`src/rtl/dmem_arbiter.sv`:
```
// Two-port arbiter and access sequencer in front of the byte-addressed data memory.
// Optional feature: define DMEM_ARB_RR_EN for round-robin arbitration (default: port 0 fixed priority).
module dmem_arbiter #(
    parameter int unsigned DEPTH = 4096
) (
    input  logic        clk,
    input  logic        rst,
    input  logic        m0_req_valid,
    output logic        m0_req_ready,
    input  logic [31:0] m0_req_addr,
    input  logic [31:0] m0_req_wdata,
    input  logic        m0_req_we,
    input  logic [2:0]  m0_req_funct3,
    output logic        m0_rsp_valid,
    output logic [31:0] m0_rsp_rdata,
    output logic        m0_rsp_err,
    input  logic        m1_req_valid,
    output logic        m1_req_ready,
    input  logic [31:0] m1_req_addr,
    input  logic [31:0] m1_req_wdata,
    input  logic        m1_req_we,
    input  logic [2:0]  m1_req_funct3,
    output logic        m1_rsp_valid,
    output logic [31:0] m1_rsp_rdata,
    output logic        m1_rsp_err,
    output logic [31:0] mem_addr,
    output logic [31:0] mem_wdata,
    output logic [2:0]  mem_funct3,
    output logic        mem_write,
    output logic        mem_read,
    input  logic [31:0] mem_rdata
);

    typedef enum logic [1:0] {
        IDLE   = 2'd0,
        ACCESS = 2'd1,
        RESP   = 2'd2
    } state_t;

    state_t      state_r, state_next_s;
    logic        any_valid_s, grant_s, handshake_s;
    logic [31:0] sel_addr_s, sel_wdata_s;
    logic        sel_we_s, sel_err_s;
    logic [2:0]  sel_funct3_s;
    logic [31:0] addr_r, wdata_r;
    logic [2:0]  funct3_r;
    logic        we_r, err_r, port_r, mem_write_r, mem_read_r;
    logic        m0_rsp_valid_r, m1_rsp_valid_r, m0_rsp_err_r, m1_rsp_err_r;
    logic [31:0] m0_rsp_rdata_r, m1_rsp_rdata_r;
`ifdef DMEM_ARB_RR_EN
    logic        ptr_r;
`endif

    // Range check uses 33 bits so an access near 0xFFFFFFFF cannot wrap back into range.
    function automatic logic access_error(input logic [31:0] addr, input logic we,
                                          input logic [2:0] funct3);
        logic        bad_code;
        logic        misaligned;
        logic [32:0] size_m1;
        logic [32:0] last_byte;
        case (funct3[1:0])
            2'b00:   size_m1 = 33'd0;
            2'b01:   size_m1 = 33'd1;
            default: size_m1 = 33'd3;
        endcase
        if (we) begin
            bad_code = (funct3 != 3'b000) && (funct3 != 3'b001) && (funct3 != 3'b010);
        end else begin
            bad_code = (funct3 == 3'b011) || (funct3 == 3'b110) || (funct3 == 3'b111);
        end
        case (funct3)
            3'b001, 3'b101: misaligned = addr[0];
            3'b010:         misaligned = (addr[1:0] != 2'b00);
            default:        misaligned = 1'b0;
        endcase
        last_byte = {1'b0, addr} + size_m1;
        return bad_code || misaligned || (last_byte >= 33'(DEPTH));
    endfunction

    // Grant selection: a lone requester always wins; ties go to the preferred port.
    always_comb begin
        any_valid_s = m0_req_valid || m1_req_valid;
`ifdef DMEM_ARB_RR_EN
        if (m0_req_valid && m1_req_valid) begin
            grant_s = ptr_r;
        end else begin
            grant_s = !m0_req_valid;
        end
`else
        grant_s = !m0_req_valid;
`endif
    end

    // Request field mux and validation for the granted port.
    always_comb begin
        if (grant_s) begin
            sel_addr_s   = m1_req_addr;
            sel_wdata_s  = m1_req_wdata;
            sel_we_s     = m1_req_we;
            sel_funct3_s = m1_req_funct3;
        end else begin
            sel_addr_s   = m0_req_addr;
            sel_wdata_s  = m0_req_wdata;
            sel_we_s     = m0_req_we;
            sel_funct3_s = m0_req_funct3;
        end
        sel_err_s = access_error(sel_addr_s, sel_we_s, sel_funct3_s);
    end

    // Next-state logic and request handshake.
    always_comb begin
        state_next_s = state_r;
        handshake_s  = 1'b0;
        case (state_r)
            IDLE: begin
                handshake_s = any_valid_s && !rst;
                if (any_valid_s) begin
                    state_next_s = ACCESS;
                end else begin
                    state_next_s = IDLE;
                end
            end
            ACCESS:  state_next_s = RESP;
            RESP:    state_next_s = IDLE;
            default: state_next_s = IDLE;
        endcase
        m0_req_ready = handshake_s && !grant_s;
        m1_req_ready = handshake_s && grant_s;
    end

    // State register.
    always_ff @(posedge clk) begin
        if (rst) begin
            state_r <= IDLE;
        end else begin
            state_r <= state_next_s;
        end
    end

    // Request capture, memory enables and per-port response registers.
    always_ff @(posedge clk) begin
        if (rst) begin
            addr_r         <= 32'd0;
            wdata_r        <= 32'd0;
            funct3_r       <= 3'd0;
            we_r           <= 1'b0;
            err_r          <= 1'b0;
            port_r         <= 1'b0;
            mem_write_r    <= 1'b0;
            mem_read_r     <= 1'b0;
            m0_rsp_valid_r <= 1'b0;
            m1_rsp_valid_r <= 1'b0;
            m0_rsp_err_r   <= 1'b0;
            m1_rsp_err_r   <= 1'b0;
            m0_rsp_rdata_r <= 32'd0;
            m1_rsp_rdata_r <= 32'd0;
        end else begin
            case (state_r)
                IDLE: begin
                    if (handshake_s) begin
                        addr_r      <= sel_addr_s;
                        wdata_r     <= sel_wdata_s;
                        funct3_r    <= sel_funct3_s;
                        we_r        <= sel_we_s;
                        err_r       <= sel_err_s;
                        port_r      <= grant_s;
                        mem_write_r <= sel_we_s && !sel_err_s;
                        mem_read_r  <= !sel_we_s && !sel_err_s;
                    end
                end
                ACCESS: begin
                    mem_write_r <= 1'b0;
                    mem_read_r  <= 1'b0;
                    if (port_r) begin
                        m1_rsp_valid_r <= 1'b1;
                        m1_rsp_err_r   <= err_r;
                        m1_rsp_rdata_r <= (we_r || err_r) ? 32'd0 : mem_rdata;
                    end else begin
                        m0_rsp_valid_r <= 1'b1;
                        m0_rsp_err_r   <= err_r;
                        m0_rsp_rdata_r <= (we_r || err_r) ? 32'd0 : mem_rdata;
                    end
                end
                RESP: begin
                    m0_rsp_valid_r <= 1'b0;
                    m1_rsp_valid_r <= 1'b0;
                    m0_rsp_err_r   <= 1'b0;
                    m1_rsp_err_r   <= 1'b0;
                    m0_rsp_rdata_r <= 32'd0;
                    m1_rsp_rdata_r <= 32'd0;
                end
                default: begin
                    mem_write_r <= 1'b0;
                    mem_read_r  <= 1'b0;
                end
            endcase
        end
    end

`ifdef DMEM_ARB_RR_EN
    // Preference flips to the other port after every grant.
    always_ff @(posedge clk) begin
        if (rst) begin
            ptr_r <= 1'b0;
        end else if (handshake_s) begin
            ptr_r <= !grant_s;
        end
    end
`endif

    assign mem_addr     = addr_r;
    assign mem_wdata    = wdata_r;
    assign mem_funct3   = funct3_r;
    assign mem_write    = mem_write_r && !rst;
    assign mem_read     = mem_read_r && !rst;
    assign m0_rsp_valid = m0_rsp_valid_r;
    assign m1_rsp_valid = m1_rsp_valid_r;
    assign m0_rsp_err   = m0_rsp_err_r;
    assign m1_rsp_err   = m1_rsp_err_r;
    assign m0_rsp_rdata = m0_rsp_rdata_r;
    assign m1_rsp_rdata = m1_rsp_rdata_r;

endmodule

```
`config.mk`:
```
export PLATFORM = ihp-sg13g2
export DESIGN_NAME = dmem_arbiter
export DESIGN_NICKNAME = d
export VERILOG_FILES = /design/src/rtl/dmem_arbiter.sv
export SDC_FILE = /design/constraint.sdc
export NUM_CORES = 1
export LEC_CHECK = 0
export ABC_CLOCK_PERIOD_IN_PS = 2000
export BUFFER_PORTS_ARGS = -buffer_cell sg13g2_buf_2
export CAP_MARGIN = 20
export CORE_ASPECT_RATIO = 1.2
export CORE_MARGIN = 25
export CORE_UTILIZATION = 30
export DETAILED_ROUTE_END_ITERATION = 6
export HOLD_SLACK_MARGIN = 0.08
export SYNTH_ARGS = -nofsm -noshare
export SYNTH_HDL_FRONTEND = slang
export SYNTH_SLANG_ARGS = --single-unit
export TNS_END_PERCENT = 10
```
`constraint.sdc`:
```
create_clock -name clk -period 2 [get_ports clk]
set_input_delay 0.1 -clock clk [delete_from_list [all_inputs] [get_ports clk]]
set_output_delay 0.1 -clock clk [all_outputs]
set_load 0.005 [all_outputs]
```
[Yosys cells after proc, flatten, opt, wreduce, memory -nomap -nowiden]
Index checks and enable logic that the tools add are counted.
Cells by class
  magnitude comparators: 1
  bitwise logic cells: 1
  reduce and logical (&&, ||, !) cells: 29
  multiplexer cells: 27
  $add $sub $neg: 1
  equal/unequal tests: 14
Operator list (count)
  $mux W32: 5
  $pmux W32 S2: 2
  $add A32 B33 Y33: 1
  $ge A33 B13 Y1 const B: 1
  $pmux W1 S2: 7
  $mux W1: 10
  $eq A3 B3 Y1 const B: 3
  $logic_and A1 B1 Y1: 9
  $pmux W2 S2: 2
  $reduce_and A2 Y1: 4
  $eq A3 B2 Y1 const B: 2
  $logic_or A1 B1 Y1: 6
  $ne A2 B2 Y1 const B: 3
  $eq A2 B1 Y1 const B: 2
  $logic_not A1 Y1: 4
  $logic_not A2 Y1: 2
  $reduce_bool A2 Y1: 2
  $eq A3 B1 Y1 const B: 1
  $mux W3: 1
  $ne A3 B1 Y1 const B: 1
  $ne A3 B2 Y1 const B: 1
  $reduce_bool A3 Y1: 1
  $eq A2 B2 Y1 const B: 1
  $reduce_or A2 Y1: 1
  $not A1 Y1: 1
Word-level totals
  output and inout bits: 139
  bits in registers: 142
  word-level logic and storage cells: 88
  input bits: 172

[Longest topological paths before layout]
Gate-level depths: netlist (run 1).
  depth after elaboration: 11
  depth in mapped cells: 9
  depth with buffers taken out: 6

[Worst setup path after synthesis (run 1)]
Ideal clock, no wire load.
  path type: input -> register
  from: input m0_req_valid
  to: register err_r
  required time: 1.862 ns
  slack: 0.865 ns
  data arrival time: 0.997 ns
  library setup time: 0.138 ns
  buffers on the path: 2
  stages on the path: 8
  cells stage by stage: buf_16 -> buf_8 -> nand2_1 -> nor4_1 -> nor2_1 -> nor4_2 -> mux2_1 -> a221oi_1
On the way
  cells in the longest elaborated chain, start to end: 7
  elaborated cells on any way between the ends: 31
  classes of those cells: add/sub (1); order compare (1); eq/ne (9); mux (7); reduce/logical (13)
Ends and longest elaborated chain
  start: declaration: RTL line 8  | input logic m0_req_valid,
  parallel branches: the longest is 7 deep, another holds $add A32 B33 Y33
  end signal: assignment: RTL line 165  | err_r <= sel_err_s;
  end: declaration: RTL line 47  | logic we_r, err_r, port_r, mem_write_r, mem_read_r;
Several ways; the timed one is not identified.
A chain may end at the register's enable or synchronous reset.

[Worst setup path after layout (run 1)]
  from: register state_r[1]
  to: register addr_r[10], in the netlist mem_addr[10]
On the way
  cells in the longest elaborated chain, start to end: 3
Ends and longest elaborated chain
  start: declaration: RTL line 40  | state_t state_r, state_next_s;
  start signal: assignment: RTL line 136  | state_r <= state_next_s;
  $logic_not A2 Y1 (*): RTL line 114, 158
  $mux W1: RTL line 114  | case (state_r)
  $reduce_and A2 Y1 (no source line) (*)
  end signal: assignment: RTL line 161  | addr_r <= sel_addr_s;
  end: declaration: RTL line 45  | logic [31:0] addr_r, wdata_r;
Mark *: on every way between the ends. The rest lies on a longest branch, timed or not.

==> results of run 1 <==
how the worst min path moves through the flow:
stage                                               end  slack [ns]
after floorplan           m0_rsp_rdata[12]$_SDFFE_PP0P_        0.21
after global placement    m1_rsp_rdata[23]$_SDFFE_PP0P_        0.28
after detailed placement  m1_rsp_rdata[30]$_SDFFE_PP0P_        0.29
after CTS                      mem_addr[0]$_SDFFE_PP0P_        0.08
after global routing           mem_addr[0]$_SDFFE_PP0P_        0.11
final                         mem_addr[25]$_SDFFE_PP0P_        0.10
flip-flops by register name, indices dropped and copies added (netlist names):
name and flops:
m1_rsp_rdata 32, m0_rsp_err 1, mem_wdata 32, mem_write_r 1, mem_read_r 1, m1_rsp_err 1
port_r 1, mem_funct3 3, m0_rsp_rdata 32, err_r 1, mem_addr 32, state_r 2
m0_rsp_valid 1, m1_rsp_valid 1, we_r 1
power by group through the flow:
stage               clock network (mW)  logic [mW]  registers, mW
global placement                     0       0.892           4.19
CTS                               3.54        1.12           4.16
detailed placement                   0       0.898           4.19
floorplan                            0       0.463           4.17
finish                            3.48        1.15           4.16
global route                      3.70        1.26           4.17
cell families (layout without fill, tap and decap cells):
family,Yosys count,after routing,share of synthesized area [%]
XOR/XNOR,1,1,0.107
buffers and inverters,79,641,5.03
AND/OR/NAND/NOR,432,432,27.7
other,1,142,0.0537
flip-flops,142,142,51.4
multiplexers,62,62,8.32
AO/OA/AOI/OAI,105,105,7.37
metal layers:
layer   track usage (%)  part of all wire [%]  vias up
Metal4            0.156                   3.2        2
Metal5                0                 0.022        -
Metal3             14.4                    47      243
Metal1                -                     -     4240
Metal2             20.2                    49     3867
timing repair:
item | CTS | global route
hold endpoints to repair | 126 | 0
hold buffers | 157 | 0
setup buffers | 0 | 0
setup endpoints to repair | 0 | 0
cell type report:
cell class / instances / area, µm² / share of cell area [%]
sequential: 142 / 6960 / 32.2
multi-input combinational: 600 / 5880 / 27.2
clock buffer: 49 / 1500 / 6.96
tie: 142 / 1030 / 4.77
timing repair buffer: 574 / 6160 / 28.5
inverter: 4 / 21.8 / 0.101
clock inverter: 14 / 76.2 / 0.352
cell usage in the layout, fill, tap and decap left out, drive strengths merged:
master / Yosys / routed
nor2b: 12 / 12
nor2: 147 / 147
a22oi: 5 / 5
inv: 4 / 18
a21o: 5 / 5
dlygate4sd3: 0 / 157
nand4: 7 / 7
and4: 5 / 5
tiehi: 1 / 142
nor4: 11 / 11
or4: 1 / 1
o21ai: 7 / 7
buf: 75 / 466
nand2b: 7 / 7
xor2: 1 / 1
or3: 2 / 2
mux2: 62 / 62
a21oi: 85 / 85
nand2: 25 / 25
nand3b: 3 / 3
dfrbpq: 142 / 142
and3: 7 / 7
and2: 7 / 7
or2: 5 / 5
a221oi: 3 / 3
nand3: 127 / 127
nor3: 66 / 66
critical path: cells and delay by family, from the launching register on:
kind	cells	cell delay, ns
compound gates	1	0.04
buf+inv	2	0.63
flops	1	0.23
simple gates	4	0.55
per-stage QoR:
step	utilization (%)	total power, mW	worst slack, ns
5_1_grt	48.6	9.13	0.271
3_3_place_gp	39.3	5.08	0.518
3_5_place_dp	39.3	5.09	0.470
2_1_floorplan	-	4.63	0.865
6_report	48.6	8.78	0.416
4_1_cts	48.6	8.82	0.432
==> flow_summary_export.csv, run 1 <==
group,metric,value,unit
logic_synthesis,synth.most_common_cell,"nor2_1",
clock_network,cts_buffers,49,
worst_setup_path,critical_path.max_stage_delay,0.41,ns
power,switching_share,19.5,%
placement,dp_cells,1305,
sta,maxSlewHeadroom,86.3,%
final_layout,n_antenna_cell,0,
sta,finClkSkew,0.00684,ns
logic_synthesis,ys_ff_latch,142,
worst_setup_path,path_common_cell,"nor2_1",
drt,drtAntennaViolNets,0,
global_routing,grt_overflow_total,0,
worst_setup_path,crit_path_end_kind,"flip-flop",
power,p_leak,1600,nW
worst_setup_path,r2r_end,"mem_addr[10]$_SDFFE_PP0P_",
placement,gp_congestion,0.610,
power,power_density,406,nW/µm²
logic_synthesis,ys_warn_count,1,
logic_synthesis,synth_area_leader_cell,"dfrbpq_1",
logic_synthesis,syn_inst,822,
sta,hold_viol_final,0,
drt,vias,8352,
min_path,hp-class,"in -> reg",
drt,metal4WireLength,1450,µm
drt,wl_metal2,22300,µm
power,clkPwrFrac,39.6,%
outcome,violations,"fanout limit",
global_routing,grt_usage,8.56,%
global_routing,grt_antenna_before_repair,0,
worst_setup_path,crit_chain,"nor2_1, and2_1, buf_1, nand3_1, dlygate4sd3_1, o21ai_1, nor2_1",
worst_setup_path,setup.worst_path.end,"mem_addr[10]$_SDFFE_PP0P_",
logic_synthesis,synth_top_area_share,51.4,%
clock_network,clk_pin_slew,0.03,ns
placement,dp_hpwl,34100,µm
logic_synthesis,syn_avg_cell_area,16.4,µm²
power,max-vdd-ir-drop,0.00924,V
power,p_int,7.07,mW
logic_synthesis,yosys-top-cells-area,"dfrbpq_1 51%, nand3_1 8.5%, mux2_1 8.3%",
worst_setup_path,r2r-start,"state_r[1]$_SDFF_PP0_",
sta,drv_slew,0,
clock_network,cts_tree,"done",
final_layout,fill_cells,2519,
drt,wirelength,45200,µm
clock_network,postCtsResizedCells,0,
worst_setup_path,r2r_setup_slack,0.42,ns
floorplan,fp.coreArea,44500,µm²
placement,io_buffers,310,
power,power_switching,1.71,mW
logic_synthesis,synth_area,13500,µm²
worst_setup_path,critPathArrivalTime,1.83,ns
floorplan,die_h,283,µm
drt,avgRoutedWirePerCell,29.6,µm
global_routing,grt_pass1_vias,8661,
global_routing,grt_max_degree,17,
placement,placed_cell_area,17500,µm²
final_layout,final_nets,1685,
final_layout,syn_to_final_growth,59.9,%
clock_network,clk_latency,0.37,ns
clock_network,htree_levels,5,
worst_setup_path,crit_slowest_cell,"dlygate4sd3_1",
drt,initialDrtViolationCount,454,
logic_synthesis,synth_common_cells,"147 x nor2_1, 142 x dfrbpq_1, 127 x nand3_1, 85 x a21oi_1, 66 x nor3_1",
logic_synthesis,ys.flop_type,"dfrbpq_1",
final_layout,fin_cells,1525,
logic_synthesis,ys_seq_area_share,51.4,%
clock_network,root_buffer,"buf_8",
floorplan,initial_core_util,30.4,%
sta,finalSetupViolCount,0,
worst_setup_path,critical_path_required,2.24,ns
clock_network,clockBufferDepth,3,
worst_setup_path,crit_start,"state_r[1]$_SDFF_PP0_",
worst_setup_path,worstPathMaxFanout,8,
sta,drv_fanout,1,
final_layout,fin_area,21600,µm²
floorplan,ios,311,
power,p_comb_share,13.1,%
floorplan,taps,0,
logic_synthesis,synth_cell_type_count,32,
global_routing,grt_pass1_wl,66400,µm
sta,period_share,79.2,%
sta,tightestPinTransition,0.345,ns
floorplan,design.die.area,68900,µm²
outcome,status,"finished with violations",
worst_setup_path,crit_path_start_kind,"flip-flop",
worst_setup_path,ff2ff_path_depth,7,
final_layout,drive_above_1_share,24.0,%
worst_setup_path,critPathKind,"reg -> reg",
clock_network,clkSinkCount,142,
sta,fin_crit,1.58,ns
run,drv_cap,0,
sta,rsz0062_at_grt,"no",
floorplan,die_w,244,µm
sta,holdWs,0.103,ns
floorplan,core.rowCount,61,
sta,setup_tns,0,ns
drt,dr_wl_metal3,21400,µm
min_path,worstHoldStart,"m0_req_addr[25]",
sta,max_freq,631,MHz
drt,drc,0,
drt,drtPass1Iterations,5,
min_path,hold-path-cell-count,5,
power,p_seq_share,47.3,%
drt,via_per_inst,5.48,
Note: power is estimated with default switching activity, not from simulation.
==> run 2: changes to the inputs <==
Settings changed: ABC_CLOCK_PERIOD_IN_PS 2000 to 1490.
Clock period 2 ns to 1.49 ns, I/O delays scaled along.
==> flow_summary_export.csv, run 2 (synthesis gave the netlist of run 1 again) <==
group,metric,value,unit
clock_network,htree_levels,5,
worst_setup_path,ff2ff_path_depth,5,
worst_setup_path,critPathArrivalTime,1.66,ns
final_layout,final_common_cell,"buf_2",
global_routing,grt_overflow_total,0,
clock_network,clk_pin_slew,0.03,ns
floorplan,die_w,244,µm
sta,period_share,94.7,%
clock_network,cts_buffers,49,
worst_setup_path,crit_path_end_kind,"flip-flop",
sta,holdWs,0.104,ns
floorplan,fp.coreArea,44500,µm²
run,drv_cap,0,
floorplan,ios,311,
final_layout,multiInputGateArea,5880,µm²
power,p_leak,1590,nW
worst_setup_path,crit_path_start_kind,"input port",
sta,fin_crit,1.41,ns
drt,drtPass1Iterations,5,
floorplan,design.die.area,68900,µm²
worst_setup_path,crit_family,"buffers and inverters",
worst_setup_path,crit_slowest_cell,"dlygate4sd3_1",
sta,max_freq,709,MHz
drt,avgRoutedWirePerCell,29.8,µm
floorplan,die_h,283,µm
worst_setup_path,setup.worst_path.end,"mem_wdata[0]$_SDFFE_PP0P_",
final_layout,drive_above_1_share,25.1,%
clock_network,cts_tree,"done",
final_layout,mostFrequentLayoutCells,"327 x buf_2, 160 x dlygate4sd3_1, 146 x nor2_1",
floorplan,taps,0,
outcome,violations,"fanout limit",
worst_setup_path,critPathKind,"in -> reg",
global_routing,grt_pass1_vias,8776,
clock_network,clk_latency,0.37,ns
drt,drtAntennaViolNets,0,
outcome,status,"finished with violations",
drt,metal4WireLength,1850,µm
final_layout,final_nets,1706,
power,power_density,540,nW/µm²
placement,gp_congestion,0.606,
final_layout,utilization,49.3,%
sta,hold_viol_final,0,
worst_setup_path,worstPathMaxFanout,8,
placement,dp_hpwl,34300,µm
worst_setup_path,r2r_setup_slack,0.21,ns
clock_network,clockBufferDepth,3,
final_layout,n_antenna_cell,0,
worst_setup_path,crit_start,"m0_req_valid",
drt,wl_metal2,22400,µm
global_routing,grt_usage,8.68,%
sta,maxSlewHeadroom,83.7,%
clock_network,root_buffer,"buf_8",
sta,finalSetupViolCount,0,
drt,via_per_inst,5.49,
global_routing,grt_antenna_before_repair,0,
final_layout,syn_to_final_growth,62.1,%
sta,drv_fanout,1,
power,max-vdd-ir-drop,0.00946,V
global_routing,grt_pass1_wl,66800,µm
worst_setup_path,critical_path.max_stage_delay,0.40,ns
drt,top_layer,"Metal4",
worst_setup_path,crit_chain,"buf_2, buf_8, buf_1, buf_2, buf_1, mux2_1, dlygate4sd3_1, nor2_1, nor3_1",
sta,tightestPinTransition,0.408,ns
sta,rsz0062_at_grt,"no",
worst_setup_path,r2r-start,"err_r$_SDFFE_PP0P_",
final_layout,fill_cells,2500,
final_layout,regArea,6960,µm²
sta,finClkSkew,0.00514,ns
drt,wirelength,46000,µm
drt,dr_wl_metal3,21700,µm
worst_setup_path,r2r_end,"m0_rsp_rdata[24]$_SDFFE_PP0P_",
worst_setup_path,cp.depth,9,
global_routing,grt_max_degree,17,
drt,drc,0,
sta,drv_slew,0,
min_path,hp-class,"in -> reg",
drt,vias,8485,
floorplan,core.rowCount,61,
drt,initialDrtViolationCount,621,
worst_setup_path,critical_path_required,1.73,ns
placement,io_buffers,310,
floorplan,initial_core_util,30.4,%
sta,setup_tns,0,ns
worst_setup_path,critPathBufInv,6,
clock_network,clkSinkCount,142,
-- run 2: cell count changes in the layout (fill, tap and decap cells not counted) --
cell and change:
buf_2 +13, buf_1 -2, dlygate4sd3_1 +3, buf_8 +4
dfrbpq_2 +1, nor2_2 +1, dfrbpq_1 -1, nor2_1 -1
buf_4 +3
-- run 2: through the flow --
step	cells	area [µm²]	setup slack (ns)	total power [mW]
after CTS	1545	21900	0.0391	11.9
after global routing	1546	21900	0.00144	12.3
after detailed placement	1322	17700	0.0677	6.88
after global placement	1322	17700	0.129	6.86
after floorplan	963	14500	0.380	6.22
final	1546	21900	0.0790	11.8
-- run 2: what timing repair did --
action,in CTS,in global routing
resized for setup,1,2
endpoints found under the hold margin,129,0
hold buffers,160,0
endpoints found under the setup margin,1,2
setup buffers,0,1
pin swaps,0,1
-- run 2: where the power goes --
group          internal [mW]  switching [mW]  total [mW]
Clock                   3.21            1.44        4.65
Combinational          0.841           0.759        1.60
Sequential              5.48          0.0972        5.58
-- run 2: layout make-up --
cell class              count  share of cell area [%]
clock buffers              49                    6.86
clock inverters            14                   0.348
inverters                   4                  0.0993
multi-input cells         600                    26.8
flip-flops and latches    142                    31.7
tie cells                 142                    4.70
repair buffers            595                    29.4
-- run 2: worst min-delay path by stage --
stage,startpoint,to,depth (start not counted)
6_report,m0_req_funct3[2],mem_funct3[2]$_SDFFE_PP0P_,4
2_1_floorplan,mem_rdata[12],m0_rsp_rdata[12]$_SDFFE_PP0P_,2
3_5_place_dp,mem_rdata[15],m0_rsp_rdata[15]$_SDFFE_PP0P_,3
4_1_cts,m0_req_funct3[2],mem_funct3[2]$_SDFFE_PP0P_,4
3_3_place_gp,mem_rdata[10],m0_rsp_rdata[10]$_SDFFE_PP0P_,3
5_1_grt,m0_req_funct3[2],mem_funct3[2]$_SDFFE_PP0P_,4
-- run 2: worst reg2reg max path, stage delays in order, from the launching register on --
cell and delay (ns):
dfrbpq_1 0.23, nor2_1 0.35, buf_8 0.19, buf_1 0.13
nand3_1 0.14, a21oi_1 0.10
-- run 2: metal layers --
layer / up-vias / track usage (%)
Metal2: 3922 / 20.4
Metal5: - / 0
Metal4: 0 / 0.311
Metal1: 4277 / -
Metal3: 286 / 14.5
==> run 3: changes to the inputs <==
Settings changed: CORE_ASPECT_RATIO 1.2 to not set.
==> flow_summary_export.csv, run 3 (synthesis gave the netlist of run 1 again) <==
group,metric,value,unit
outcome,status,"finished with violations",
outcome,violations,"fanout limit",
floorplan,design.die.area,68800,µm²
sta,tightestPinTransition,0.392,ns
floorplan,taps,0,
global_routing,grt_pass1_vias,8810,
worst_setup_path,crit_slowest_cell,"dlygate4sd3_1",
sta,holdWs,0.106,ns
sta,period_share,98.3,%
floorplan,ios,311,
drt,via_per_inst,5.49,
worst_setup_path,crit_path_start_kind,"input port",
worst_setup_path,worstPathMaxFanout,8,
final_layout,mostFrequentLayoutCells,"325 x buf_2, 162 x dlygate4sd3_1, 146 x nor2_1",
final_layout,drive_above_1_share,25.5,%
global_routing,grt_antenna_before_repair,0,
power,p_leak,1560,nW
global_routing,grt_pass1_wl,66300,µm
clock_network,clkSinkCount,142,
floorplan,fp.coreArea,44000,µm²
sta,maxSlewHeadroom,84.4,%
sta,max_freq,683,MHz
sta,drv_fanout,1,
clock_network,post-cts-setup-buffers,0,
worst_setup_path,path_common_cell,"buf_1",
final_layout,n_antenna_cell,0,
sta,finalSetupViolCount,0,
drt,dr_wl_metal3,20300,µm
sta,fin_crit,1.46,ns
worst_setup_path,crit_family,"buffers and inverters",
sta,hold_viol_final,0,
final_layout,final_common_cell,"buf_2",
run,drv_cap,0,
worst_setup_path,critPathArrivalTime,1.71,ns
worst_setup_path,critical_path.max_stage_delay,0.38,ns
clock_network,clk_latency,0.38,ns
worst_setup_path,crit_chain,"buf_2, buf_2, buf_1, buf_1, buf_1, mux2_1, dlygate4sd3_1, nor2_1, nor3_1",
worst_setup_path,critPathBufInv,6,
floorplan,die_h,262,µm
global_routing,grt_max_degree,17,
clock_network,cts_buffers,49,
sta,setup_slack,0.0257,ns
final_layout,fin_area,21900,µm²
placement,gp_congestion,0.595,
power,p_total,11.8,mW
drt,avgRoutedWirePerCell,29.2,µm
placement,placed_cell_area,17700,µm²
final_layout,utilization,49.8,%
clock_network,clk_pin_slew,0.03,ns
drt,initialDrtViolationCount,547,
final_layout,fin_cells,1534,
floorplan,die_w,262,µm
drt,wirelength,44800,µm
drt,vias,8423,
worst_setup_path,crit_path_end_kind,"flip-flop",
drt,top_layer,"Metal5",
floorplan,initial_core_util,30.7,%
drt,drtAntennaViolNets,0,
placement,io_buffers,310,
final_layout,fill_cells,2492,
final_layout,final_nets,1694,
placement,dp_cells,1309,
drt,drc,0,
min_path,hp-class,"in -> reg",
sta,setup_tns,0,ns
final_layout,syn_to_final_growth,62.0,%
floorplan,core.rowCount,55,
power,power_density,540,nW/µm²
worst_setup_path,r2r_setup_slack,0.17,ns
worst_setup_path,critPathKind,"in -> reg",
clock_network,root_buffer,"buf_8",
power,max-vdd-ir-drop,0.0210,V
global_routing,grt_usage,8.52,%
global_routing,grt_overflow_total,0,
placement,dp_hpwl,34600,µm
drt,wl_metal2,22700,µm
clock_network,clockBufferDepth,3,
sta,finClkSkew,0.0156,ns
drt,drtPass1Iterations,5,
clock_network,cts_tree,"done",
clock_network,htree_levels,5,
sta,drv_slew,0,
worst_setup_path,critical_path_required,1.73,ns
placement,preCtsSetupSlack,0.0807,ns
sta,rsz0062_at_grt,"yes",
drt,metal4WireLength,1810,µm
-- run 3: cell count changes in the layout (fill, tap and decap cells not counted) --
cell	delta
buf_1	-17
buf_8	+2
dlygate4sd3_1	+2
buf_4	+3
dfrbpq_1	+1
nor3_1	-1
buf_2	-2
nor3_2	+1
dfrbpq_2	-1
-- run 3: final timing paths --
check,startpoint,endpoint,cells after the start
max,m0_req_valid,mem_wdata[25]$_SDFFE_PP0P_,9
max reg2reg,state_r[1]$_SDFF_PP0_,m0_rsp_rdata[7]$_SDFFE_PP0P_,6
min,m1_req_we,we_r$_SDFFE_PP0P_,4
min reg2reg,m0_rsp_rdata[22]$_SDFFE_PP0P_,m0_rsp_rdata[22]$_SDFFE_PP0P_,2
-- run 3: power by group --
part	internal [mW]	total, mW	switching, mW
logic	0.845	1.60	0.754
registers	5.48	5.59	0.101
clock network	3.21	4.64	1.43
-- run 3: cell type report --
class / instances / area, µm² / share of cell area, %
Inverter: 4 / 21.8 / 0.0994
Multi-Input combinational cell: 600 / 5890 / 26.9
Clock inverter: 14 / 76.2 / 0.348
Sequential cell: 142 / 6960 / 31.8
Timing Repair Buffer: 583 / 6430 / 29.4
Tie cell: 142 / 1030 / 4.70
Clock buffer: 49 / 1500 / 6.87
-- run 3: worst register-to-register path: stages, from the launching register on --
cell and delay (ns):
dfrbpq_1 0.24, inv_1 0.08, nand2_1 0.09, nor2_1 0.33, buf_4 0.23, nand3_1 0.10
a21oi_1 0.10
-- run 3: metal layers --
metal,up-vias,global-route usage (%)
Metal1,4253,-
Metal2,3945,20.8
Metal3,223,13.7
Metal4,2,0.420
Metal5,-,0
-- run 3: what timing repair did --
item	4_1_cts	5_1_grt
setup endpoints to repair	1	4
endpoints found under the hold margin	131	0
hold buffers	162	0
gates resized for setup	1	2
pin swaps	0	0
